$ cat config.mk
export PLATFORM = asap7
export DESIGN_NAME = turn_executor
export DESIGN_NICKNAME = d
export VERILOG_FILES = /design/src/rtl/car_pkg.sv /design/src/rtl/turn_timer.sv /design/src/rtl/turn_executor.sv
export SDC_FILE = /design/constraint.sdc
export NUM_CORES = 1
export LEC_CHECK = 0
export BUFFER_PORTS_ARGS = -buffer_cell BUFx2_ASAP7_75t_R
export CELL_PAD_IN_SITES_DETAIL_PLACEMENT = 0
export CELL_PAD_IN_SITES_GLOBAL_PLACEMENT = 2
export CORE_ASPECT_RATIO = 0.75
export CORE_UTILIZATION = 41
export CORNER = TC
export CTS_CLUSTER_DIAMETER = 25
export DETAILED_ROUTE_END_ITERATION = 16
export PLACE_DENSITY_LB_ADDON = 0.2
export SLEW_MARGIN = 20
export SYNTH_ARGS = -nofsm -noshare
export SYNTH_HDL_FRONTEND = slang
export SYNTH_SLANG_ARGS = --single-unit
$ cat constraint.sdc
# times in ps, capacitances in fF
create_clock -name clk -period 350 [get_ports clk]
set_clock_uncertainty 10 [all_clocks]
set_input_delay 17.5 -clock clk [delete_from_list [all_inputs] [get_ports clk]]
set_output_delay 17.5 -clock clk [all_outputs]
set_load 2 [all_outputs]
$ cat src/rtl/car_pkg.sv
// Shared definitions for the car controller: executor states, default timing
// constants and the turn-trigger priority encoding shared with semi_auto.
package car_pkg;

    localparam int TURN_CYCLES_DEF   = 450;  // 0.9 s at 500 Hz
    localparam int SETTLE_CYCLES_DEF = 50;   // 0.1 s at 500 Hz

    typedef enum logic [2:0] {
        IDLE,
        TURN_L,
        TURN_R,
        TURN_BACK,
        SETTLE
    } turn_state_e;

    typedef enum logic [1:0] {
        TRIG_NONE,
        TRIG_LEFT,
        TRIG_RIGHT,
        TRIG_BACK
    } trig_e;

    // Fixed priority: back > left > right; lower-priority requests are dropped
    function automatic trig_e trig_select(input logic left,
                                          input logic right,
                                          input logic back);
        if (back)
            return TRIG_BACK;
        else if (left)
            return TRIG_LEFT;
        else if (right)
            return TRIG_RIGHT;
        return TRIG_NONE;
    endfunction

endpackage

$ cat src/rtl/turn_timer.sv
// Loadable down-counter: counts from the load value to zero without wrapping
// and flags the last counted cycle (value == 1) with a one-cycle expire pulse.
module turn_timer #(
    parameter int CNT_W = 16
) (
    input  logic             clk,
    input  logic             rst_n,
    input  logic             clear,
    input  logic             load,
    input  logic [CNT_W-1:0] load_val,
    output logic [CNT_W-1:0] value,
    output logic             expire
);

    // Counter register: clear beats load, load beats decrement, stop at zero
    always_ff @(posedge clk or negedge rst_n) begin
        if (!rst_n)
            value <= '0;
        else if (clear)
            value <= '0;
        else if (load)
            value <= load_val;
        else if (value != '0)
            value <= value - CNT_W'(1);
    end

    assign expire = (value == CNT_W'(1));

endmodule

$ cat src/rtl/turn_executor.sv
// Timed in-place turn sequencer: accepts one left/right/back request while
// idle, drives the spin command for the turn duration, holds through a settle
// window and pulses turn_done on return to idle.
module turn_executor
    import car_pkg::*;
#(
    parameter int TURN_CYCLES   = TURN_CYCLES_DEF,
    parameter int SETTLE_CYCLES = SETTLE_CYCLES_DEF,
    parameter int CNT_W         = 16
) (
    input  logic clk,
    input  logic rst_n,
    input  logic enable,
    input  logic trigger_turn_left,
    input  logic trigger_turn_right,
    input  logic trigger_turn_back,
    output logic is_turning,
    output logic spin_left,
    output logic spin_right,
    output logic turn_done
);

    localparam logic [CNT_W-1:0] TURN_LOAD   = CNT_W'(TURN_CYCLES);
    localparam logic [CNT_W-1:0] BACK_LOAD   = CNT_W'(2 * TURN_CYCLES);
    localparam logic [CNT_W-1:0] SETTLE_LOAD = CNT_W'(SETTLE_CYCLES);

    if (((64'(2 * TURN_CYCLES) >> CNT_W) != 64'd0) || (TURN_CYCLES < 1)) begin : g_cnt_w_check
        $error("turn_executor: 2*TURN_CYCLES must fit in CNT_W bits and TURN_CYCLES must be >= 1");
    end

    turn_state_e      state;
    trig_e            trig;
    logic             timer_load;
    logic [CNT_W-1:0] timer_load_val;
    logic [CNT_W-1:0] timer_value;
    logic             timer_expire;

    turn_timer #(
        .CNT_W(CNT_W)
    ) u_timer (
        .clk      (clk),
        .rst_n    (rst_n),
        .clear    (!enable),
        .load     (timer_load),
        .load_val (timer_load_val),
        .value    (timer_value),
        .expire   (timer_expire)
    );

    // Resolve simultaneous requests into a single turn kind
    always_comb begin
        trig = trig_select(trigger_turn_left, trigger_turn_right, trigger_turn_back);
    end

    // Timer reload: on turn acceptance and on the turn-to-settle transition
    always_comb begin
        timer_load     = 1'b0;
        timer_load_val = '0;
        case (state)
            IDLE: begin
                if (trig == TRIG_BACK) begin
                    timer_load     = 1'b1;
                    timer_load_val = BACK_LOAD;
                end else if (trig != TRIG_NONE) begin
                    timer_load     = 1'b1;
                    timer_load_val = TURN_LOAD;
                end
            end
            TURN_L, TURN_R, TURN_BACK: begin
                if (timer_expire && (SETTLE_CYCLES != 0)) begin
                    timer_load     = 1'b1;
                    timer_load_val = SETTLE_LOAD;
                end
            end
            default: ;
        endcase
    end

    // Sequencer with registered outputs; enable low aborts without turn_done
    always_ff @(posedge clk or negedge rst_n) begin
        if (!rst_n) begin
            state      <= IDLE;
            is_turning <= 1'b0;
            spin_left  <= 1'b0;
            spin_right <= 1'b0;
            turn_done  <= 1'b0;
        end else if (!enable) begin
            state      <= IDLE;
            is_turning <= 1'b0;
            spin_left  <= 1'b0;
            spin_right <= 1'b0;
            turn_done  <= 1'b0;
        end else begin
            turn_done <= 1'b0;
            case (state)
                IDLE: begin
                    case (trig)
                        TRIG_BACK: begin
                            state      <= TURN_BACK;
                            is_turning <= 1'b1;
                            spin_right <= 1'b1;
                        end
                        TRIG_LEFT: begin
                            state      <= TURN_L;
                            is_turning <= 1'b1;
                            spin_left  <= 1'b1;
                        end
                        TRIG_RIGHT: begin
                            state      <= TURN_R;
                            is_turning <= 1'b1;
                            spin_right <= 1'b1;
                        end
                        default: ;
                    endcase
                end
                TURN_L, TURN_R, TURN_BACK: begin
                    if (timer_expire) begin
                        spin_left  <= 1'b0;
                        spin_right <= 1'b0;
                        if (SETTLE_CYCLES == 0) begin
                            state      <= IDLE;
                            is_turning <= 1'b0;
                            turn_done  <= 1'b1;
                        end else begin
                            state <= SETTLE;
                        end
                    end
                end
                SETTLE: begin
                    if (timer_expire) begin
                        state      <= IDLE;
                        is_turning <= 1'b0;
                        turn_done  <= 1'b1;
                    end
                end
                default: begin
                    state      <= IDLE;
                    is_turning <= 1'b0;
                    spin_left  <= 1'b0;
                    spin_right <= 1'b0;
                end
            endcase
        end
    end

endmodule

==> results.py <==
metrics = {
    "power": {
        "total_power_uw": 375,
        "p_leak_nw": 15.6,
        "power_density_nw_per_um2": 15500,
        "ir_worst_vdd_uv": 4130,
    },
    "layout": {
        "antennaDiodeCount": 0,
        "drive_gt1_share_pct": 35.4,
        "area_delta_synth_final_pct": 17.2,
        "fillCellCount": 235,
        "layout.nets": 188,
    },
    "routing": {
        "m3WireLength_um": 156,
        "route.antenna.remaining_nets": 0,
        "wl_m4_um": 34,
        "firstDrtPassIters": 2,
        "highest_layer": "M5",
        "wl_m2_um": 162,
        "wl_per_cell_um": 1.59,
        "avgViaCountPerCell": 6.39,
        "wl_um": 358,
        "drc": 0,
        "drt_iter0_markers": 33,
        "vias": 1437,
    },
    "run": {
        "drv_cap": 0,
    },
    "sta": {
        "worst_slew_pin_slew_ps": 103,
        "fin_crit_sh_pct": 90.0,
        "max_freq_ghz": 3.17,
        "rsz0062_at_grt": "no",
        "hold_violations": 0,
        "min_period_ps": 315,
        "setup_tns_ps": 0,
        "setup_viol": 0,
        "slew_viol_final": 0,
        "max-slew-margin-rel_pct": 67.7,
        "setup_ws_ps": 34.9,
    },
    "floorplan": {
        "start_util_pct": 42.8,
        "die_width_um": 10.2,
        "coreArea_um2": 48.4,
        "dieArea_um2": 83.3,
        "die_y_um": 8.16,
        "io_pins": 10,
        "core.rowCount": 22,
    },
    "place": {
        "pre_cts_slack_ps": 38.3,
        "io_buffers": 9,
        "hpwl_um": 266,
        "globalplace.congestion": 0.540,
    },
    "clock_tree": {
        "clock_path_buffers": 2,
        "cts_resized": 0,
        "htreeDepth": 1,
        "cts_root_buf": "BUFx2",
        "numCtsBuffers": 3,
        "postCtsHoldBufs": 7,
        "cts_tree": "done",
        "clk_pin_slew_ps": 41,
        "cts.sink_count": 23,
        "post-cts-setup-buffers": 0,
        "clock_latency_ps": 50,
    },
    "yosys": {
        "synth_area_leaders": "DFFASRHQNx1 (42%), OA21x2 (7.4%), AND2x2 (6.3%), AO21x1 (4.2%), AND4x1 (3.9%)",
        "synth_seq_area_share_pct": 42.1,
        "synth_top_area_share_pct": 42.1,
        "synth-seq-cells": 23,
        "synth_cell_types": 27,
        "synth_top_flop_cell": "DFFASRHQNx1",
        "synth_area_per_cell_um2": 0.147,
        "synth_area_leader_cell": "DFFASRHQNx1",
        "yosysWarnings": 1,
        "synth_cells": 141,
        "synth_area_um2": 20.7,
        "synthArstFlopShare_pct": 100,
    },
    "min_path": {
        "holdPathStages": 3,
        "worst_hold_path.endpoint": "u_timer.value[2]",
        "hold_class": "in2reg",
        "min-delay-start": "trigger_turn_back",
    },
    "worst_setup_path": {
        "worstPathRequired_ps": 378,
        "worstSetupEndpointType": "register",
        "rrSetupSlack_ps": 35,
        "crit_type": "reg2reg",
        "critPathLaunchType": "register",
        "reg2reg_to": "u_timer.value[15]",
        "r2r-start": "u_timer.value[4]",
        "crit_arrival_ps": 343,
        "critPathMaxFanout": 7,
        "reg2reg_depth": 5,
    },
    "global_route": {
        "grt_pass1_vias": 1261,
        "grt.total_usage_pct": 5.65,
        "grt_pass1_wl_um": 594,
        "grt_max_degree": 24,
        "grt_remaining_overflow": 0,
    },
    "outcome": {
        "status": "completed",
    },
}
## report_power, final
group	switching, mW	internal, mW
logic	0.104	0.113
registers	0.0250	0.0879
clock network	0.0238	0.0208
total	0.153	0.222
## synth_stat cells, types with 2 or more instances
cell / number
AND4x1: 8
BUFx3: 2
AO21x1: 10
BUFx6f: 2
XOR2x2: 3
AOI21x1: 5
XNOR2x1: 3
AND3x1: 7
NAND2x1: 6
NAND3x1: 3
DFFASRHQNx1: 23
INVx1: 13
OA21x2: 15
XNOR2x2: 3
AND2x2: 15
AOI211x1: 4
NOR2x1: 9
## state kept, by name (all words and copies together), names as in the netlist
register	flops
is_turning	1
spin_left	1
spin_right	1
turn_done	1
state	3
u_timer.value	16
## worst max path at each step
stage                           startpoint                end  slack, ps  depth (start not counted)
after detailed placement  u_timer.value[4]  u_timer.value[15]         38                          5
after global placement    u_timer.value[4]  u_timer.value[15]         46                          5
after global routing      u_timer.value[4]   u_timer.value[9]         25                          5
after CTS                 u_timer.value[4]  u_timer.value[15]         36                          5
after floorplan           u_timer.value[0]  u_timer.value[15]         56                          7
final                     u_timer.value[4]  u_timer.value[15]         35                          5
## worst max-delay path, cell delays in order, from the launching register on
cell and delay, ps:
DFFASRHQNx1 78, AND4x1 60, AND4x1 64, AOI211x1 39
NAND2x1 20, AND3x2 29
## area by class of cell
class / count / area, um2 / share of cell area, %
clock buffers: 4 / 0.423 / 1.74
well taps: 44 / 1.28 / 5.29
multi-input cells: 99 / 10.8 / 44.7
tie cells: 23 / 1.01 / 4.14
repair buffers: 19 / 1.43 / 5.89
inverters: 13 / 0.569 / 2.34
flip-flops and latches: 23 / 8.72 / 35.9
## metal layers
metal  track usage [%]  vias to the layer above
M7                   0                        -
M6                   0                        0
M5               0.818                        0
M4                2.40                        5
M3                9.53                       78
M2                15.2                      824
M1                   -                      530
## kinds of logic after synthesis
kind of cell	share of synthesized area, %
AND/OR/NAND/NOR	25.4
other	0.211
XOR/XNOR	7.18
flip-flops	42.1
AO/OA/AOI/OAI	19.8
buffers and inverters	5.35
## cells in the final DEF (no fill, tap or decap)
cell type and n:
DFFASRHQNx1 23, TIEHIx1 23, BUFx2 19, AND2x2 15, OA21x2 15, INVx1 13, AO21x1 10, NOR2x1 9
AND4x1 8, AND3x1 7, NAND2x1 6, AOI21x1 5, AOI211x1 4, NAND3x1 3, XOR2x2 3, XNOR2x1 3
XNOR2x2 3, BUFx3 3, AND5x2 1, NOR3x1 1, OR2x2 1, OR3x1 1, OAI22x1 1, AND3x2 1
OA211x2 1, OA22x2 1, BUFx10 1
## through the flow
stage,cell area [um2],utilization [%],std cells,hold WS [ps]
floorplan,21.7,-,163,-13.7
global placement,23.3,48.2,214,27.6
detailed placement,23.3,48.2,214,27.8
CTS,24.3,50.1,225,0.241
global route,24.3,50.1,225,0.983
finish,24.3,50.1,225,1.29
Power figures use the tool's default switching activity.
